**src/rtl/usb_echo_ctrl.sv**
```systemverilog
// Host loopback sequencer for usb_ctrl: issues read/write transfer requests and
// echoes every word received from the host OUT FIFO back through the IN FIFO.
module usb_echo_ctrl #(
  parameter int PKT_WORDS = 4,
  parameter int ADDR_W    = 4,
  parameter int TO_CYC    = 16
) (
  input  logic        clk,
  input  logic        rst_n,
  input  logic        echo_en,
  input  logic        usb_is_busy,
  input  logic [15:0] read_data,
  input  logic        output_valid,
  input  logic        write_ready,
  output logic [10:0] rd_wr_num,
  output logic [1:0]  rd_wr_en,
  output logic [15:0] write_data,
  output logic [15:0] pkt_cnt,
  output logic [2:0]  err
);

  localparam int DEPTH = 1 << ADDR_W;
  localparam int TW    = $clog2(TO_CYC + 1);

  localparam logic [ADDR_W:0] DEPTH_C = (ADDR_W + 1)'(DEPTH);
  localparam logic [ADDR_W:0] PKT_C   = (ADDR_W + 1)'(PKT_WORDS);
  localparam logic [TW-1:0]   TO_LAST = TW'(TO_CYC - 1);

  typedef enum logic [2:0] {
    IDLE,
    RD_REQ,
    RD_WAIT,
    WR_REQ,
    WR_WAIT
  } state_t;

  state_t            state_q, state_d;
  logic [ADDR_W-1:0] wp_q, wp_d;
  logic [ADDR_W-1:0] rp_q, rp_d;
  logic [ADDR_W:0]   count_q, count_d;
  logic [TW-1:0]     timer_q, timer_d;
  logic              seen_busy_q, seen_busy_d;
  logic [1:0]        rd_wr_en_q, rd_wr_en_d;
  logic [10:0]       rd_wr_num_q, rd_wr_num_d;
  logic [15:0]       pkt_cnt_q, pkt_cnt_d;
  logic [2:0]        err_q, err_d;
  logic [15:0]       mem_q [DEPTH];

  logic              push_ok;
  logic              pop_ok;
  logic [ADDR_W:0]   free_words;
  logic [ADDR_W:0]   wr_words;

  always_comb begin
    push_ok     = output_valid && (count_q != DEPTH_C);
    pop_ok      = write_ready && (count_q != '0);
    free_words  = DEPTH_C - count_q;
    wr_words    = (count_q < PKT_C) ? count_q : PKT_C;

    state_d     = state_q;
    timer_d     = timer_q;
    seen_busy_d = seen_busy_q;
    rd_wr_en_d  = 2'b00;
    rd_wr_num_d = rd_wr_num_q;
    pkt_cnt_d   = pkt_cnt_q;

    // Full/empty faults are judged on the count before this cycle's push/pop.
    err_d       = err_q;
    if (output_valid && (count_q == DEPTH_C)) err_d[0] = 1'b1;
    if (write_ready && (count_q == '0))       err_d[1] = 1'b1;

    wp_d    = push_ok ? wp_q + 1'b1 : wp_q;
    rp_d    = pop_ok  ? rp_q + 1'b1 : rp_q;
    count_d = count_q;
    case ({push_ok, pop_ok})
      2'b10:   count_d = count_q + 1'b1;
      2'b01:   count_d = count_q - 1'b1;
      default: count_d = count_q;
    endcase

    case (state_q)
      IDLE: begin
        if (!usb_is_busy && (count_q != '0)) begin
          state_d     = WR_REQ;
          rd_wr_en_d  = 2'b01;
          rd_wr_num_d = 11'(wr_words);
        end else if (!usb_is_busy && echo_en && (free_words >= PKT_C)) begin
          state_d     = RD_REQ;
          rd_wr_en_d  = 2'b10;
          rd_wr_num_d = 11'(PKT_C);
        end
      end
      RD_REQ, WR_REQ: begin
        state_d     = (state_q == RD_REQ) ? RD_WAIT : WR_WAIT;
        timer_d     = '0;
        seen_busy_d = 1'b0;
      end
      RD_WAIT, WR_WAIT: begin
        timer_d = timer_q + 1'b1;
        if (usb_is_busy) seen_busy_d = 1'b1;
        if (seen_busy_q && !usb_is_busy) begin
          state_d = IDLE;
          if (state_q == WR_WAIT) pkt_cnt_d = pkt_cnt_q + 16'd1;
        end else if (!seen_busy_q && (timer_q == TO_LAST)) begin
          state_d  = IDLE;
          err_d[2] = 1'b1;
        end
      end
      default: state_d = IDLE;
    endcase
  end

  always_ff @(posedge clk or negedge rst_n) begin
    if (!rst_n) begin
      state_q     <= IDLE;
      wp_q        <= '0;
      rp_q        <= '0;
      count_q     <= '0;
      timer_q     <= '0;
      seen_busy_q <= 1'b0;
      rd_wr_en_q  <= 2'b00;
      rd_wr_num_q <= '0;
      pkt_cnt_q   <= '0;
      err_q       <= '0;
    end else begin
      state_q     <= state_d;
      wp_q        <= wp_d;
      rp_q        <= rp_d;
      count_q     <= count_d;
      timer_q     <= timer_d;
      seen_busy_q <= seen_busy_d;
      rd_wr_en_q  <= rd_wr_en_d;
      rd_wr_num_q <= rd_wr_num_d;
      pkt_cnt_q   <= pkt_cnt_d;
      err_q       <= err_d;
    end
  end

  always_ff @(posedge clk) begin
    if (push_ok) mem_q[wp_q] <= read_data;
  end

  assign write_data = (count_q == '0) ? '0 : mem_q[rp_q];
  assign rd_wr_en   = rd_wr_en_q;
  assign rd_wr_num  = rd_wr_num_q;
  assign pkt_cnt    = pkt_cnt_q;
  assign err        = err_q;

endmodule

```
**config.mk**
```make
export PLATFORM = asap7
export DESIGN_NAME = usb_echo_ctrl
export DESIGN_NICKNAME = d
export VERILOG_FILES = /design/src/rtl/usb_echo_ctrl.sv
export SDC_FILE = /design/constraint.sdc
export NUM_CORES = 1
export LEC_CHECK = 0
export ABC_AREA = 1
export BUFFER_PORTS_ARGS = -buffer_cell BUFx4_ASAP7_75t_R
export CORE_ASPECT_RATIO = 0.7
export CORE_MARGIN = 2
export CORE_UTILIZATION = 47
export CORNER = BC
export CTS_CLUSTER_SIZE = 40
export DETAILED_ROUTE_END_ITERATION = 6
export HOLD_SLACK_MARGIN = 12.0
export PLACE_DENSITY = 0.71
export SKIP_LAST_GASP = 1
export SYNTH_ARGS = -nofsm -noshare
export SYNTH_HDL_FRONTEND = slang
export SYNTH_SLANG_ARGS = --single-unit
export TNS_END_PERCENT = 30
```
**constraint.sdc**
```tcl
# times in ps, capacitances in fF
create_clock -name clk -period 339 [get_ports clk]
set_input_delay 33.9 -clock clk [delete_from_list [all_inputs] [get_ports clk]]
set_output_delay 33.9 -clock clk [all_outputs]
set_load 1 [all_outputs]
```
**asap7_excerpts/config.mk**
```make
# Excerpt of asap7/config.mk
# The design's config.mk overrides what is set with ?=.
export DONT_USE_CELLS          = *x1p*_ASAP7* *xp*_ASAP7*
export DONT_USE_CELLS          += SDF* ICG*
export PLACE_DENSITY ?= 0.60
export MIN_ROUTING_LAYER       ?= M2
export MIN_CLK_ROUTING_LAYER   ?= M4
export MAX_ROUTING_LAYER       ?= M7
```
**asap7_excerpts/tech.lef**
```lef
# Excerpt of asap7/lef/asap7_tech_1x_201209.lef
LAYER M1
  TYPE ROUTING ;
  DIRECTION VERTICAL ;
  PITCH 0.036 ;
  WIDTH 0.018 ;
END M1
LAYER M2
  TYPE ROUTING ;
  DIRECTION HORIZONTAL ;
  WIDTH 0.018 ;
  PITCH 0.045 0.036 ;
END M2
LAYER M3
  TYPE ROUTING ;
  DIRECTION VERTICAL ;
  PITCH 0.036 ;
  WIDTH 0.018 ;
END M3
LAYER M4
  TYPE ROUTING ;
  DIRECTION HORIZONTAL ;
  PITCH 0.048 ;
  WIDTH 0.024 ;
END M4
LAYER M5
  TYPE ROUTING ;
  DIRECTION VERTICAL ;
  PITCH 0.048 ;
  WIDTH 0.024 ;
END M5
LAYER M6
  TYPE ROUTING ;
  DIRECTION HORIZONTAL ;
  PITCH 0.064 ;
  WIDTH 0.032 ;
END M6
LAYER M7
  TYPE ROUTING ;
  DIRECTION VERTICAL ;
  PITCH 0.064 ;
  WIDTH 0.032 ;
  TYPE ROUTING ;
  DIRECTION VERTICAL ;
END M7
# Excerpt of asap7/lef/asap7sc7p5t_28_R_1x_220121a.lef
SITE asap7sc7p5t
  CLASS CORE ;
  SIZE 0.054 BY 0.270 ;
END asap7sc7p5t
```
**asap7_excerpts/setRC.tcl**
```tcl
# Excerpt of asap7/setRC.tcl
# Resistance in kohm and capacitance in fF, per um of wire. Final timing uses extracted values instead.
set_layer_rc -layer M2 -resistance 4.62311E-02 -capacitance 1.84542E-01
set_layer_rc -layer M3 -resistance 3.63251E-02 -capacitance 1.53955E-01
set_layer_rc -layer M4 -resistance 2.03083E-02 -capacitance 1.89434E-01
set_layer_rc -layer M5 -resistance 1.93005E-02 -capacitance 1.71593E-01
set_layer_rc -layer M6 -resistance 1.18619E-02 -capacitance 1.76146E-01
set_layer_rc -layer M7 -resistance 1.25311E-02 -capacitance 1.47030E-01
set_wire_rc -signal -resistance 3.23151E-02 -capacitance 1.73323E-01
set_wire_rc -clock -resistance 5.13971E-02 -capacitance 1.44549E-01
```
**asap7_excerpts/cells.lib**
```liberty
/* An excerpt, not the whole library; the values are those that the flow read. It holds, for a
   selection of cell families, the type with the most instances after synthesis of the first run.
   Some cells of the worst setup path after synthesis of the first run are included. Delay tables
   are given for some arcs of that path, cut to the rows and columns near its slews and loads. Of an
   arc's conditions, only those that set its delay on the path are kept. Further tables are
   examples, with their first few index points only. Units and nominal conditions, the same in each
   file, are given once. Everything else is left out. */
/* asap7/lib/NLDM/asap7sc7p5t_AO_RVT_FF_nldm_211120.lib.gz */
library (asap7sc7p5t_AO_RVT_FF_nldm_211120) {
  delay_model : table_lookup;
  capacitive_load_unit (1,ff);
  leakage_power_unit : "1pW";
  time_unit : "1ps";
  voltage_unit : "1V";
  nom_temperature : 0;
  nom_voltage : 0.77;
  operating_conditions (PVT_0P77V_0C) {
    process : 1;
    temperature : 0;
    voltage : 0.77;
  }
  cell (AO21x1_ASAP7_75t_R) {
    area : 0.08748;
    leakage_power () {
      value : 82.0151;
    }
    pin (Y) {
      direction : output;
      function : "(A1 * A2) + (B)";
    }
    pin (A1) {
      direction : input;
      capacitance : 0.620008;
    }
    pin (A2) {
      direction : input;
      capacitance : 0.634173;
    }
    pin (B) {
      direction : input;
      capacitance : 0.634463;
    }
  }
}
/* asap7/lib/NLDM/asap7sc7p5t_INVBUF_RVT_FF_nldm_220122.lib.gz */
library (asap7sc7p5t_INVBUF_RVT_FF_nldm_211120) {
  lu_table_template (delay_template_7x7_x1) {
    variable_1 : input_net_transition;
    variable_2 : total_output_net_capacitance;
  }
  cell (INVx1_ASAP7_75t_R) {
    area : 0.04374;
    leakage_power () {
      value : 32.6162;
    }
    pin (Y) {
      direction : output;
      function : "!A";
      timing () {
        related_pin : "A";
        timing_sense : negative_unate;
        timing_type : combinational;
        cell_fall (delay_template_7x7_x1) {
          index_1 ("20, 40, 80");
          index_2 ("1.44, 2.88, 5.76");
          values ( \
            "10.1602, 14.3589, 21.2492", \
            "13.0167, 18.6943, 27.2499", \
            "16.525, 24.021, 35.6269" \
          );
        }
      }
    }
    pin (A) {
      direction : input;
      capacitance : 0.683716;
    }
  }
}
/* asap7/lib/NLDM/asap7sc7p5t_OA_RVT_FF_nldm_211120.lib.gz */
library (asap7sc7p5t_OA_RVT_FF_nldm_211120) {
  lu_table_template (delay_template_7x7_x1) {
    variable_1 : input_net_transition;
    variable_2 : total_output_net_capacitance;
  }
  cell (OA21x2_ASAP7_75t_R) {
    area : 0.10206;
    pin (Y) {
      direction : output;
      function : "(A1 * B) + (A2 * B)";
      timing () {
        related_pin : "B";
        timing_sense : positive_unate;
        timing_type : combinational;
        when : "(A1 * A2)";
        cell_fall (delay_template_7x7_x1) {
          index_1 ("5, 10");
          index_2 ("1.44, 2.88, 5.76");
          values ( \
            "12.4677, 14.5516, 18.2006", \
            "14.1352, 16.1933, 19.8461" \
          );
        }
      }
    }
    pin (A1) {
      direction : input;
      capacitance : 0.618357;
    }
    pin (A2) {
      direction : input;
      capacitance : 0.64849;
    }
    pin (B) {
      direction : input;
      capacitance : 0.636321;
    }
  }
}
/* asap7/lib/NLDM/asap7sc7p5t_SIMPLE_RVT_FF_nldm_211120.lib.gz */
library (asap7sc7p5t_SIMPLE_RVT_FF_nldm_250407) {
  lu_table_template (delay_template_7x7) {
    variable_1 : input_net_transition;
    variable_2 : total_output_net_capacitance;
  }
  cell (AND3x1_ASAP7_75t_R) {
    area : 0.08748;
    pin (Y) {
      direction : output;
      function : "(A * B * C)";
      timing () {
        related_pin : "A";
        timing_sense : positive_unate;
        timing_type : combinational;
        cell_rise (delay_template_7x7) {
          index_1 ("20, 40, 80");
          index_2 ("1.44, 2.88");
          values ( \
            "22.4517, 26.9087", \
            "25.891, 30.4629", \
            "30.7526, 35.2763" \
          );
        }
      }
    }
    pin (A) {
      direction : input;
      capacitance : 0.653322;
    }
    pin (B) {
      direction : input;
      capacitance : 0.612447;
    }
    pin (C) {
      direction : input;
      capacitance : 0.645417;
    }
  }
  cell (NAND2x1_ASAP7_75t_R) {
    area : 0.08748;
    cell_leakage_power : 73.0228;
    leakage_power () {
      value : 73.0228;
    }
    pin (Y) {
      direction : output;
      function : "(!A) + (!B)";
      timing () {
        related_pin : "A";
        timing_sense : negative_unate;
        timing_type : combinational;
        cell_fall (delay_template_7x7) {
          index_1 ("10, 20, 40");
          index_2 ("0.72, 1.44, 2.88");
          values ( \
            "6.52672, 8.19198, 11.166", \
            "7.63134, 9.55224, 12.9468", \
            "8.94421, 11.3913, 15.4823" \
          );
        }
      }
    }
    pin (A) {
      direction : input;
      capacitance : 1.07898;
    }
    pin (B) {
      direction : input;
      capacitance : 1.08055;
    }
  }
  cell (XOR2x2_ASAP7_75t_R) {
    area : 0.16038;
    pin (Y) {
      direction : output;
      function : "(A * !B) + (!A * B)";
      timing () {
        related_pin : "B";
        timing_sense : non_unate;
        timing_type : combinational;
        cell_rise (delay_template_7x7) {
          index_1 ("20, 40");
          index_2 ("1.44, 2.88, 5.76");
          values ( \
            "28.3523, 30.9757, 35.4471", \
            "32.7811, 35.3928, 39.8584" \
          );
        }
      }
    }
    pin (A) {
      direction : input;
      capacitance : 0.995826;
    }
    pin (B) {
      direction : input;
      capacitance : 1.08174;
    }
  }
}
/* asap7/lib/NLDM/asap7sc7p5t_SEQ_RVT_FF_nldm_220123.lib */
library (asap7sc7p5t_SEQ_RVT_FF_nldm_220123) {
  lu_table_template (delay_template_7x7) {
    variable_1 : input_net_transition;
    variable_2 : total_output_net_capacitance;
  }
  power_lut_template (passive_power_template_7x1) {
    variable_1 : input_transition_time;
  }
  cell (DFFASRHQNx1_ASAP7_75t_R) {
    area : 0.37908;
    pin (QN) {
      direction : output;
      function : "IQN";
      timing () {
        related_pin : "CLK";
        timing_sense : non_unate;
        timing_type : rising_edge;
        cell_rise (delay_template_7x7) {
          index_1 ("5, 10");
          index_2 ("2.88, 5.76");
          values ( \
            "46.3054, 55.9834", \
            "47.8334, 57.5094" \
          );
        }
      }
    }
    pin (CLK) {
      direction : input;
      capacitance : 0.503152;
    }
    pin (D) {
      direction : input;
      capacitance : 0.623429;
    }
    pin (RESETN) {
      direction : input;
      capacitance : 0.802909;
    }
    pin (SETN) {
      direction : input;
      capacitance : 1.16446;
    }
    ff (IQN,IQNN) {
      clear : "!SETN";
      clocked_on : "CLK";
      next_state : "!D";
      preset : "!RESETN";
    }
  }
  cell (DFFHQNx1_ASAP7_75t_R) {
    area : 0.2916;
    leakage_power () {
      value : 150.698;
    }
    pin (QN) {
      direction : output;
      function : "IQN";
    }
    pin (CLK) {
      direction : input;
      capacitance : 0.52201;
      internal_power () {
        when : "(!D * !QN)";
        fall_power (passive_power_template_7x1) {
          index_1 ("5, 10, 20");
          values ( \
            "0.729938, 0.724046, 0.718802" \
          );
        }
      }
    }
    pin (D) {
      direction : input;
      capacitance : 0.62135;
    }
    ff (IQN,IQNN) {
      clocked_on : "CLK";
      next_state : "!D";
    }
  }
}
```
* Word-level counts from Yosys, hierarchy flattened
Memories as Yosys holds them, arrays and structs flattened.
Index checks and enable logic that the tools add are counted.
** Word-level totals
- Output and inout port bits :: 48
- Bits in writable memories :: 256
- Memories kept :: 1
- Input port bits :: 22
- Logic and storage cells :: 78
- Flip-flop bits (word level) :: 54
** Memories
- mem_q :: depth 16, width 16, read ports 1, clocked after memory_dff 0, write ports 1, RTL line 47 : logic [15:0] mem_q [DEPTH];
** Operators by class
- Eq/ne operators :: 12
- Bitwise gates (word level) :: 1
- $add $sub $neg :: 7
- Mux-type cells :: 19
- Reduce and logical (&&, ||, !) cells :: 24
- Order comparisons :: 2
** Operators with widths (count)
- $mux W11 :: 2
- $pmux W5 S2 :: 2
- $add A16 B1 Y16 const B :: 1
- $mux W16 :: 1
- $mux W3 :: 5
- $add A5 B1 Y5 const B :: 2
- $logic_and A1 B1 Y1 :: 9
- $pmux W3 S3 :: 1
- $add A4 B1 Y4 const B :: 2
- $eq A3 B2 Y1 const B :: 2
- $mux W2 :: 3
- $ne A3 B3 Y1 const B :: 2
- $reduce_and A2 Y1 :: 3
- $reduce_and A3 Y1 :: 2
- $reduce_bool A2 Y1 :: 3
- $eq A5 B4 Y1 const B :: 1
- $eq A5 B5 Y1 const B :: 1
- $ge A5 B3 Y1 const B :: 1
- $logic_not A5 Y1 :: 1
- $lt A5 B3 Y1 const B :: 1
- $mux W5 :: 1
- $ne A5 B5 Y1 const B :: 1
- $reduce_bool A5 Y1 :: 1
- $sub A5 B1 Y5 const B :: 1
- 12 further kinds :: 16

* Logic depth before layout (Yosys ltp)
Gate-level depths: netlist of the first run.
- Word-level depth :: 6
- Gate-level depth with buffers :: 14
- Gate-level depth less buffers :: 14

* Least setup slack after synthesis of the first run
No wires, ideal clock.
- Kind :: flip-flop to flip-flop
- Start :: register count_q[4]
- End :: register count_q[3]
- Period minus slack after synthesis :: 294.7 ps
- Setup slack :: 44.3 ps
- Buffers on the path :: 0
- Data arrival time :: 279.8 ps
- Stages on the path, launching flop included :: 14
- Required time :: 324.1 ps
- Setup time :: 14.9 ps
- Cell sequence :: DFFASRHQNx1 > AND3x1 > NAND2x1 > NAND2x1 > INVx1 > NAND2x1 > INVx1 > FAx1 > INVx1 > FAx1 > XOR2x2 > NAND2x1 > OA21x2 > NAND2x1
** On the way
- Cells in the longest elaborated chain, start to end :: 4
- Elaborated cells between the ends (all ways) :: 8
- Those cells by class :: eq/ne (3); mux (1); reduce/logical (4)
** Ends and longest elaborated chain
- start, declared :: RTL line 40 : logic [ADDR_W:0] count_q, count_d;
- start signal, assigned :: RTL line 129 : count_q <= count_d;
- $ne A5 B5 Y1 or $reduce_bool A5 Y1 (tied branches) :: RTL line 55, 56
- $logic_and A1 B1 Y1 (on tied branches) :: RTL line 55, 56
- $eq A2 B1 Y1 or $eq A2 B2 Y1 (tied branches) :: RTL line 75 : case ({push_ok, pop_ok})
- $pmux W5 S2 or $reduce_bool A2 Y1 (tied branches)
Parallel ways exist; a longest one is shown, timed or not.
A chain may end at the register's enable or synchronous reset.

* Final worst setup path of the first run
- Start :: register rp_q[0]
- End :: output port write_data[14]
** On the way
- Cells in the longest elaborated chain, start to end :: 2
** Ends and longest elaborated chain
- start, declared :: RTL line 39 : logic [ADDR_W-1:0] rp_q, rp_d;
- start signal, assigned :: RTL line 128 : rp_q <= rp_d;
- $mem_v2 Z16 W16
- $mux W16 :: RTL line 143 : assign write_data = (count_q == '0) ? '0 : mem_q[rp_q];
- end, declared :: RTL line 17 : output logic [15:0] write_data,
Every way passes these cells.

* Cells and area after synthesis of the first run, for the excerpt's cell types
** Instances and area
- AO21x1 :: count 328, area of all instances 28.693 µm²
- NAND2x1 :: count 286, area of all instances 25.019 µm²
- DFFHQNx1 :: count 256, area of all instances 74.650 µm²
- INVx1 :: count 199, area of all instances 8.704 µm²
- OA21x2 :: count 69, area of all instances 7.042 µm²
- DFFASRHQNx1 :: count 46, area of all instances 17.438 µm²
- XOR2x2 :: count 20, area of all instances 3.208 µm²
- AND3x1 :: count 8, area of all instances 0.700 µm²
- types not in the excerpt (25) :: count 528, area of all instances 55.914 µm²
- all cells :: count 1740, area of all instances 221.368 µm²

* Cell delays on the worst setup path before layout of the first run
No wires, ideal clock.
** Start of the path
- Kind :: flip-flop to flip-flop
- Clock arrival at the launching flip-flop :: 0.0 ps
** Arc by arc
- DFFASRHQNx1 :: arc CLK to QN, transitions rise to rise, input transition 0.0 ps, load 5.07 fF, arc delay 52.1 ps
- AND3x1 :: arc A to Y, transitions rise to rise, input transition 39.9 ps, load 1.66 fF, arc delay 26.6 ps
- NAND2x1 :: arc B to Y, transitions rise to fall, input transition 15.2 ps, load 3.08 fF, arc delay 12.9 ps
- NAND2x1 :: arc B to Y, transitions fall to rise, input transition 18.1 ps, load 3.92 fF, arc delay 19.4 ps
- INVx1 :: arc A to Y, transitions rise to fall, input transition 28.1 ps, load 3.25 fF, arc delay 17.1 ps
- NAND2x1 :: arc B to Y, transitions fall to rise, input transition 21.8 ps, load 2.37 fF, arc delay 16.2 ps
- INVx1 :: arc A to Y, transitions rise to fall, input transition 22.3 ps, load 3.89 fF, arc delay 17.3 ps
- FAx1 :: arc CI to CON, transitions fall to rise, input transition 23.2 ps, load 1.91 fF, arc delay 25.3 ps
- INVx1 :: arc A to Y, transitions rise to fall, input transition 39.1 ps, load 2.25 fF, arc delay 16.1 ps
- FAx1 :: arc CI to CON, transitions fall to rise, input transition 19.8 ps, load 1.08 fF, arc delay 19.9 ps
- XOR2x2 :: arc B to Y, transitions rise to rise, input transition 30.3 ps, load 1.73 fF, arc delay 31.2 ps
- NAND2x1 :: arc A to Y, transitions rise to fall, input transition 10.2 ps, load 0.63 fF, arc delay 6.3 ps
- OA21x2 :: arc B to Y, transitions fall to fall, input transition 7.3 ps, load 1.08 fF, arc delay 12.7 ps
- NAND2x1 :: arc B to Y, transitions fall to rise, input transition 7.3 ps, load 0.62 fF, arc delay 6.7 ps
** At the end point
- Data arrival time :: 279.8 ps
- Required time :: 324.1 ps
- Setup slack :: 44.3 ps

==> flow_summary.toml, run 1 <==
[run_status]
outcome = "completed"

[synthesis]
syn_avg_cell_area_um2 = 0.1272
postSynth.topFlopCell = "DFFHQNx1_ASAP7_75t_R"
synth_register_bits = 302
netlist_area_um2 = 221.4
yosysWarningCount = 1
synthDistinctLibCells = 33
ys_seq_area_share_pct = 41.60
fraction_of_registers_with_async_set_or_reset_after_synthesis_pct = 15.23
syn_inst = 1740

[routing]
route.final.wire_length_um = 4729
dr.first_iter.drc_count = 267
m4_routed_length_um = 440
wl_per_cell_um = 2.385
antenna_violating_nets_post_route = 0
route.m3.wl_um = 2221
route.detailed.drc = 0
via_count = 14720
via_per_inst = 7.421
first_pass_iters = 4
routedLengthm2_um = 1946

[setup_path]
worst_ep_arrival_time_ps = 297
worst_setup_path_start_kind = "register"
path_class = "reg -> out"
end_kind = "output pin"
cp_max_fo = 42
worstPathRequired_ps = 305

[sta]
period_minus_slack_ps = 331.3
timing.final.ws_setup_ps = 7.692
maxSlewViolCount = 0
setup_viol = 0
final_min_period_over_clock_period_pct = 97.73
finClkSkew_ps = 5.268
final_hold_viol_count = 0
relSlewSlack_pct = 43.75
finalSetupTns_ps = 0
worst_pin_slew_ps = 180.0
max_clock_freq_ghz = 3.018

[power]
switchingPower_w = 0.002903
cellInternalPower_w = 0.004608
clock_group_share_of_total_power_pct = 13.3
p_sw_share_pct = 38.65
ir_drop_uv = 10520
p_per_area_mw_per_mm2 = 31840
power.combinational.fraction_pct = 50.1
power_leakage_nw = 129.4
power.sequential.fraction_pct = 36.6

[layout]
final_design_area_no_fill_um2 = 235.9
drive_above_1_share_pct = 15.52
sequential_cell_area_um2 = 92.09
multi_input_area_um2 = 108.8
syn_to_final_growth_pct = 6.586
fill_cells = 2444
final_net_count = 1831
antennaDiodeCount = 0
most_common_cell_after_layout_fill_and_taps_aside = "AO21x1_ASAP7_75t_R"
layout_common_cells = "AO21x1_ASAP7_75t_R (328), NAND2x1_ASAP7_75t_R (286), DFFHQNx1_ASAP7_75t_R (256), INVx1_ASAP7_75t_R (196), OAI21x1_ASAP7_75t_R (169)"

[flow_run]
maxCapViolCount = 0

[cts]
cts-htree-levels = 1
cts_tree = "built"
cts_max_path_buffers = 3
cts_inserted_buffers = 17
worst_setup_hold_path_clk_slew_ps = 14
worst_skew_pair.late_latency_ps = 65
cts_num_sinks = 302
ctsRootBufferMaster = "BUFx8_ASAP7_75t_R"

[grt]
first_global_vias = 13210
globalRouteOverflowTotal = 0
grt_pass1_wl_um = 7216
grt_start_max_net_pins = 88
grt.total_usage_pct = 8.400

[place]
dpl-instance-area_um2 = 225.2
place_worst_setup_slack_ps = 34.59
gp_congestion = 0.5563
detailedPlacementHpwl_um = 2949
placement.io_buffers = 61

[floorplanning]
die_w_um = 29.94
initial_standard_cell_utilization_of_the_core_pct = 48.03
die_height_um = 22.16
core-area_um2 = 460.9
die_area_um2 = 663.4
num_io_pins = 70
rows = 66

[min_path]
holdCritPathClass = "in -> reg"
[what timing repair did]
action | CTS | global route
setup buffers | 0 | 7
hold endpoints to repair | 121 | 0
resized for setup | 0 | 5
setup endpoints to repair | 0 | 4
hold buffers | 42 | 0
[logic make-up (layout without fill, tap and decap cells)]
group	count (synthesis)	count (layout)	share of synthesized area, %
AND/OR/NAND/NOR	420	420	17.41
AO/OA/AOI/OAI	661	661	30.09
XOR/XNOR	20	20	1.449
buffers and inverters	333	358	9.234
adder cells (fa/ha/maj)	2	2	0.1844
other	2	54	0.03952
flip-flops	302	302	41.60
[final timing paths]
check | from | to | slack, ps | cells after the start
max | rp_q[0]$_DFFE_PN0P_ | write_data[14] | 8 | 7
min | read_data[11] | mem_q[5][11]$_DFFE_PP_ | 15 | 4
max reg2reg | count_q[3]$_DFFE_PN0P_ | count_q[3]$_DFFE_PN0P_ | 33 | 13
min reg2reg | err[2]$_DFFE_PN0P_ | err[2]$_DFFE_PN0P_ | 37 | 1
max in group asynchronous | rst_n | wp_q[2]$_DFFE_PN0P_ | 272 | 3
min in group asynchronous | rst_n | pkt_cnt[14]$_DFFE_PN0P_ | 17 | 3
[worst max-delay path, stage by stage, from the launching register on]
cell,delay (ps)
DFFASRHQNx1_ASAP7_75t_R,61
BUFx6f_ASAP7_75t_R,27
NAND2x1_ASAP7_75t_R,25
AO21x1_ASAP7_75t_R,21
AOI21x1_ASAP7_75t_R,11
OAI21x1_ASAP7_75t_R,16
AOI21x1_ASAP7_75t_R,15
BUFx4_ASAP7_75t_R,25
[power groups by stage]
stage               combinational (W)  clock (W)  sequential (W)
CTS                           0.00374    0.00101         0.00275
detailed placement            0.00371          0         0.00279
global route                  0.00394    0.00104         0.00278
global placement              0.00368          0         0.00278
finish                        0.00377   0.000999         0.00275
floorplan                     0.00321          0         0.00276
[metrics by stage]
stage,hold WS [ps],power [W],utilization [%],std cells
3_5_place_dp,37.68,0.006499,48.86,1905
2_1_floorplan,17.00,0.005965,-,1792
4_1_cts,12.50,0.007491,51.00,1976
5_1_grt,13.07,0.007760,51.19,1983
3_3_place_gp,37.63,0.006462,48.86,1905
6_report,15.40,0.007512,51.19,1983
[sequential cells by signal, indices dropped and copies added, names as in the netlist]
register / flops
timer_q: 5
state_q: 3
rp_q: 4
count_q: 5
mem_q: 256
wp_q: 4
seen_busy_q: 1
rd_wr_en: 2
rd_wr_num: 3
pkt_cnt: 16
err: 3
[layout make-up]
class                           count  area share (%)
Tie cell                           54           1.001
Clock buffer                       23           2.577
Multi-Input combinational cell   1103           46.09
Inverter                          200           3.751
Timing Repair Buffer              129           5.197
Clock inverter                      6          0.3028
Sequential cell                   302           39.03
Tap cell                          166           2.052
[synthesized netlist by cell type, types with 2 or more instances]
library cell | n | share of area [%]
AND2x2_ASAP7_75t_R | 8 | 0.32
AND3x1_ASAP7_75t_R | 8 | 0.32
AND3x4_ASAP7_75t_R | 2 | 0.18
AND4x1_ASAP7_75t_R | 3 | 0.14
AO21x1_ASAP7_75t_R | 328 | 13
AOI21x1_ASAP7_75t_R | 91 | 4.8
BUFx2_ASAP7_75t_R | 86 | 2.8
BUFx3_ASAP7_75t_R | 23 | 0.91
BUFx4_ASAP7_75t_R | 2 | 0.092
BUFx6f_ASAP7_75t_R | 21 | 1.4
DFFASRHQNx1_ASAP7_75t_R | 46 | 7.9
DFFHQNx1_ASAP7_75t_R | 256 | 34
FAx1_ASAP7_75t_R | 2 | 0.18
INVx1_ASAP7_75t_R | 199 | 3.9
NAND2x1_ASAP7_75t_R | 286 | 11
NAND2x2_ASAP7_75t_R | 15 | 0.99
NAND3x1_ASAP7_75t_R | 5 | 0.36
NOR2x1_ASAP7_75t_R | 86 | 3.4
NOR2x2_ASAP7_75t_R | 2 | 0.13
OA21x2_ASAP7_75t_R | 69 | 3.2
OAI21x1_ASAP7_75t_R | 169 | 8.9
OAI22x1_ASAP7_75t_R | 2 | 0.13
OR2x2_ASAP7_75t_R | 2 | 0.079
XOR2x2_ASAP7_75t_R | 20 | 1.4
[layer usage]
| metal | GRT usage [%] | up-vias | share of wire, % |
|---|---|---|---|
| M1 | - | 5659 | - |
| M7 | 0 | - | 0 |
| M2 | 20.38 | 8201 | 41 |
| M5 | 1.295 | 0 | 2.5 |
| M4 | 2.305 | 111 | 9.3 |
| M3 | 16.76 | 744 | 47 |
| M6 | 0 | 0 | 0 |
Power figures use the tool's default switching activity.
==> inputs of run 2 (changes only) <==
--- a/config.mk
+++ b/config.mk
@@ -14,7 +14,7 @@
 export CTS_CLUSTER_SIZE = 40
 export DETAILED_ROUTE_END_ITERATION = 6
 export HOLD_SLACK_MARGIN = 12.0
-export PLACE_DENSITY = 0.71
+export PLACE_DENSITY = 0.66
 export SKIP_LAST_GASP = 1
 export SYNTH_ARGS = -nofsm -noshare
 export SYNTH_HDL_FRONTEND = slang
==> run 2 against run 1 <==
  * Setup slack improved by 8.6 ps
  * Combinational power about the same
  * Hold slack worse by 0.058 ps
  * Final cell count about the same
  * Flip-flop and latch count did not move
  * Sequential share of layout area about the same
  * First-iteration DRC count rose by 27%
  * Wire length rose by 1.7%
  * Sequential power about the same
  * Register-to-register slack improved by 2 ps
  * Non-clock buffer count shrank 1
  * Via count increased by 0.73%
  * Largest power group unchanged
==> flow_summary.toml, run 2 (synthesis gave the netlist of run 1 again) <==
[cts]
worst_setup_hold_path_clk_slew_ps = 18
worst_skew_pair.late_latency_ps = 66
cts_max_path_buffers = 3
ctsRootBufferMaster = "BUFx8_ASAP7_75t_R"
cts_inserted_buffers = 17
cts_num_sinks = 302
cts-htree-levels = 1
cts_tree = "built"

[setup_path]
path_class = "reg -> out"
r2r_end = "count_q[3]$_DFFE_PN0P_"
cp_max_fo = 34
rrSetupSlack_ps = 35
end_kind = "output pin"
worst_ep_arrival_time_ps = 289
worst_setup_path_start_kind = "register"
path_cells = "BUFx3 -> INVx5 -> BUFx12f -> NAND2x1 -> AO21x1 -> AOI21x1 -> OAI21x1 -> AOI21x1 -> BUFx4"
timing.critical_path.slowest_stage_cell = "DFFASRHQNx1_ASAP7_75t_R"
cp_slowest_stage_delay_ps = 43
worstPathRequired_ps = 305
rr_worst_depth = 13
reg2reg_from = "count_q[3]$_DFFE_PN0P_"
cp_common_cell = "AOI21x1_ASAP7_75t_R"

[layout]
instances_no_fill = 1982
final_net_count = 1830
most_common_cell_after_layout_fill_and_taps_aside = "AO21x1_ASAP7_75t_R"
syn_to_final_growth_pct = 6.580
layout_common_cells = "AO21x1_ASAP7_75t_R (328), NAND2x1_ASAP7_75t_R (285), DFFHQNx1_ASAP7_75t_R (256), INVx1_ASAP7_75t_R (198), OAI21x1_ASAP7_75t_R (169)"
antennaDiodeCount = 0
drive_above_1_share_pct = 15.42
largest_register_ff_count = 256
max_flop_register = "mem_q"

[sta]
setup_viol = 0
grt_setup_unrepaired = "false"
relSlewSlack_pct = 43.80
finalSetupTns_ps = 0
max_clock_freq_ghz = 3.099
maxSlewViolCount = 0
period_minus_slack_ps = 322.7
finClkSkew_ps = 6.130
worst_pin_slew_ps = 179.8
final_hold_viol_count = 0
final_min_period_over_clock_period_pct = 95.20

[place]
detailedPlacementHpwl_um = 2889
placement.io_buffers = 61
dp.cells = 1907
gp_congestion = 0.5572

[routing]
first_pass_iters = 4
routedLengthm2_um = 1998
m4_routed_length_um = 425
wl_per_cell_um = 2.426
route.detailed.drc = 0
via_per_inst = 7.479
via_count = 14820
antenna_violating_nets_post_route = 0
route.final.wire_length_um = 4808
route.m3.wl_um = 2263
dr.first_iter.drc_count = 338

[floorplanning]
num_io_pins = 70
die_area_um2 = 663.4
initial_standard_cell_utilization_of_the_core_pct = 48.03
die_height_um = 22.16
rows = 66
core-area_um2 = 460.9
die_w_um = 29.94

[run_status]
outcome = "completed"

[power]
power_leakage_nw = 130.0
p_per_area_mw_per_mm2 = 31810
totalPowerFinal_w = 0.007506
ir_drop_uv = 9685

[grt]
grt_start_max_net_pins = 130
globalRouteOverflowTotal = 0
first_global_vias = 13080
grt.total_usage_pct = 8.509
grt_pass1_wl_um = 7281

[min_path]
holdCritPathClass = "in -> reg"
hold_crit_start = "read_data[9]"
holdPathStages = 4
min_to = "mem_q[1][9]$_DFFE_PP_"

[flow_run]
maxCapViolCount = 0
run 2: what timing repair did:
action                                 CTS  global route
endpoints found under the hold margin  120             0
cloned                                   0             1
pin swaps                                0             0
setup buffers                            0             3
setup endpoints to repair                2             7
gates resized for setup                  1             4
hold buffers                            42             0
run 2: area by class of cell:
type                    count  area (um2)
fillers                  2410       225.0
multi-input cells        1103       108.8
flip-flops and latches    302       92.09
repair buffers            128       12.52
inverters                 200       8.865
clock buffers              24       6.094
well taps                 166       4.841
tie cells                  54       2.362
clock inverters             5      0.3499
run 2: critical path: cells and delay by family (launching register included):
kind            cells  cell delay (ps)
buf+inv             4               85
flops               1               43
simple gates        1               14
compound gates      4               53
run 2: metal layers:
layer  global-route usage (%)  part of all wire, %
M5                      1.391                  2.5
M2                      21.21                   42
M3                      16.93                   47
M4                      1.718                  8.8
M7                          0                    0
M6                          0                    0
run 2: how the worst max path moves through the flow:
stage / from / to / slack [ps] / depth (start not counted)
finish: rp_q[0]$_DFFE_PN0P_ / write_data[7] / 16 / 9
global route: rp_q[0]$_DFFE_PN0P_ / write_data[7] / 10 / 9
CTS: rp_q[0]$_DFFE_PN0P_ / write_data[6] / 4 / 7
detailed placement: count_q[3]$_DFFE_PN0P_ / count_q[3]$_DFFE_PN0P_ / 34 / 13
global placement: count_q[3]$_DFFE_PN0P_ / count_q[3]$_DFFE_PN0P_ / 38 / 13
floorplan: count_q[4]$_DFFE_PN0P_ / count_q[3]$_DFFE_PN0P_ / 44 / 13
run 2: stage by stage:
step / hold WS, ps / utilization (%) / cell area (um2) / setup WS, ps
5_1_grt: 13.49 / 51.19 / 235.9 / 9.917
4_1_cts: 14.33 / 51.02 / 235.2 / 3.862
2_1_floorplan: 17.00 / - / 223.6 / 44.33
3_3_place_gp: 37.42 / 48.95 / 225.6 / 38.13
3_5_place_dp: 37.61 / 48.95 / 225.6 / 34.43
6_report: 15.34 / 51.19 / 235.9 / 16.28
run 2: power breakdown:
part           switching, W  internal [W]
clock network      0.000477      0.000505
logic               0.00212       0.00167
registers          0.000311       0.00243
total               0.00290       0.00460
==> inputs of run 3 (changes only) <==
==> constraint.sdc (replaced) <==
# times in ps, capacitances in fF
create_clock -name clk -period 339 [get_ports clk]
set_input_delay 50.85 -clock clk [delete_from_list [all_inputs] [get_ports clk]]
set_output_delay 50.85 -clock clk [all_outputs]
set_load 1 [all_outputs]
==> run 3 against run 2 <==
  * Flip-flop and latch count did not move
  * Cell area rose by 1.4%
  * Critical path depth did not move
  * Critical path type unchanged
  * Hold slack improved by 0.81 ps
  * Maximum frequency fell by 3.2%
  * Largest power group unchanged
  * Setup slack got worse by 11 ps
  * Clock power rose by 11%
  * Register-to-register slack got worse by 3 ps
  * Die area did not move
  * Total power rose by 3.2%
==> flow_summary.toml, run 3 (synthesis gave the netlist of run 1 again) <==
[run_status]
outcome = "completed"

[floorplanning]
die_w_um = 29.94
core-area_um2 = 460.9
num_io_pins = 70
initial_standard_cell_utilization_of_the_core_pct = 48.03
rows = 66
die_height_um = 22.16
die_area_um2 = 663.4

[cts]
worst_setup_hold_path_clk_slew_ps = 14
cts_max_path_buffers = 3
cts_num_sinks = 302
cts-htree-levels = 1
worst_skew_pair.late_latency_ps = 66
cts_tree = "built"
ctsRootBufferMaster = "BUFx8_ASAP7_75t_R"
cts_inserted_buffers = 17

[layout]
finish.utilization_pct = 51.89
drive_above_1_share_pct = 15.84
most_common_cell_after_layout_fill_and_taps_aside = "AO21x1_ASAP7_75t_R"
largest_register_ff_count = 256
layout_common_cells = "AO21x1_ASAP7_75t_R (328), NAND2x1_ASAP7_75t_R (276), DFFHQNx1_ASAP7_75t_R (256), INVx1_ASAP7_75t_R (196), OAI21x1_ASAP7_75t_R (169)"
final_net_count = 1826
max_flop_register = "mem_q"
fill_cells = 2463
antennaDiodeCount = 0
syn_to_final_growth_pct = 8.042

[routing]
dr.first_iter.drc_count = 310
wl_per_cell_um = 2.485
route.detailed.drc = 0
via_per_inst = 7.484
route.final.wire_length_um = 4915
antenna_violating_nets_post_route = 0
first_pass_iters = 4
via_count = 14800

[power]
p_per_area_mw_per_mm2 = 32380
totalPowerFinal_w = 0.007744
power_leakage_nw = 133.4
ir_drop_uv = 8048

[place]
place_worst_setup_slack_ps = 33.55
placement.io_buffers = 61
detailedPlacementHpwl_um = 2954
gp_congestion = 0.5571

[flow_run]
maxCapViolCount = 0

[sta]
relSlewSlack_pct = 44.95
finClkSkew_ps = 6.538
max_clock_freq_ghz = 2.999
worst_pin_slew_ps = 176.2
finalSetupTns_ps = 0
grt_setup_unrepaired = "true"
maxSlewViolCount = 0
setup_viol = 0
timing.final.ws_setup_ps = 5.537
final_min_period_over_clock_period_pct = 98.37
period_minus_slack_ps = 333.5
final_hold_viol_count = 0

[setup_path]
rrSetupSlack_ps = 32
path_class = "reg -> out"
reg2reg_from = "count_q[3]$_DFFE_PN0P_"
worst_setup_path_start_kind = "register"
path_cells = "BUFx6f -> CKINVDCx6p67 -> BUFx12f -> NAND2x1 -> AO21x1 -> AOI21x1 -> OAI21x1 -> AOI21x1 -> BUFx4"
worst_ep_arrival_time_ps = 283
cp_slowest_stage_delay_ps = 43
timing.critical_path.slowest_stage_cell = "DFFASRHQNx1_ASAP7_75t_R"
end_kind = "output pin"
worstPathRequired_ps = 288
rr_worst_depth = 13
cp_max_fo = 34
r2r_end = "count_q[3]$_DFFE_PN0P_"
cp_common_cell = "AOI21x1_ASAP7_75t_R"

[grt]
globalRouteOverflowTotal = 0
grt_pass1_wl_um = 7292
grt_start_max_net_pins = 66
grt.total_usage_pct = 8.594
first_global_vias = 12850

[min_path]
holdCritPathClass = "in -> async"
## run 3: cell types whose count changed in the layout (fill, tap and decap cells not counted), moves of 2 or more
cell	before	now
BUFx2_ASAP7_75t_R	44	25
NAND2x1_ASAP7_75t_R	285	276
NAND2x2_ASAP7_75t_R	16	25
BUFx4f_ASAP7_75t_R	1	9
BUFx3_ASAP7_75t_R	17	21
BUFx12f_ASAP7_75t_R	1	4
BUFx16f_ASAP7_75t_R	15	17
BUFx24_ASAP7_75t_R	1	3
BUFx4_ASAP7_75t_R	61	59
INVx1_ASAP7_75t_R	198	196
## run 3: power breakdown
| group | switching [W] | internal, W | total [W] |
|---|---|---|---|
| sequential | 0.000311 | 0.00243 | 0.00274 |
| combinational | 0.00217 | 0.00175 | 0.00391 |
| clock | 0.000495 | 0.000595 | 0.00109 |
## run 3: worst max-delay path: cells and delay by family (launching register included)
| family | cells | cell delay [ps] |
|---|---|---|
| AND/OR/NAND/NOR | 1 | 9 |
| AO/OA/AOI/OAI | 4 | 56 |
| buffers and inverters | 4 | 87 |
| flip-flops | 1 | 43 |
## run 3: timing repair
| action | in CTS | in global routing |
|---|---|---|
| setup endpoints to repair | 16 | 16 |
| gates resized for setup | 3 | 32 |
| hold buffers | 22 | 2 |
| setup buffers | 2 | 2 |
| pin swaps | 0 | 12 |
| hold endpoints to repair | 114 | 2 |
| cloned | 1 | 6 |
## run 3: stage by stage
stage	cell area [um2]	hold slack, ps	std cells
2_1_floorplan	223.6	33.95	1792
5_1_grt	239.2	13.71	1978
6_report	239.2	16.15	1978
4_1_cts	236.2	12.22	1968
3_3_place_gp	226.2	37.44	1914
3_5_place_dp	226.2	38.17	1914
## run 3: worst max path at each step
| stage | cells after the start | to | from | slack (ps) |
|---|---|---|---|---|
| after floorplan | 13 | count_q[3]$_DFFE_PN0P_ | count_q[4]$_DFFE_PN0P_ | 44 |
| after global placement | 13 | count_q[3]$_DFFE_PN0P_ | count_q[3]$_DFFE_PN0P_ | 39 |
| after detailed placement | 13 | count_q[3]$_DFFE_PN0P_ | count_q[3]$_DFFE_PN0P_ | 34 |
| after CTS | 6 | write_data[9] | rp_q[1]$_DFFE_PN0P_ | 0.3 |
| after global routing | 8 | write_data[8] | rp_q[0]$_DFFE_PN0P_ | -8 |
| final | 9 | write_data[9] | rp_q[0]$_DFFE_PN0P_ | 6 |
## run 3: cell type report
cell class                      count  area, um2  area share (%)
Multi-Input combinational cell   1103      109.3           45.71
Sequential cell                   302      92.09           38.50
Timing Repair Buffer              124      13.60           5.688
Inverter                          200      9.127           3.816
Clock buffer                       26      7.071           2.957
Tap cell                          166      4.841           2.024
Tie cell                           54      2.362          0.9876
Clock inverter                      3     0.7436          0.3109
## run 3: layer usage
metal,vias to the layer above,wire length [um],track usage (%)
M1,5649,-,-
M2,8351,2052,21.32
M3,716,2352,17.60
M4,88,409,1.476
M5,0,101,1.095
M6,0,0,0
M7,-,0,0
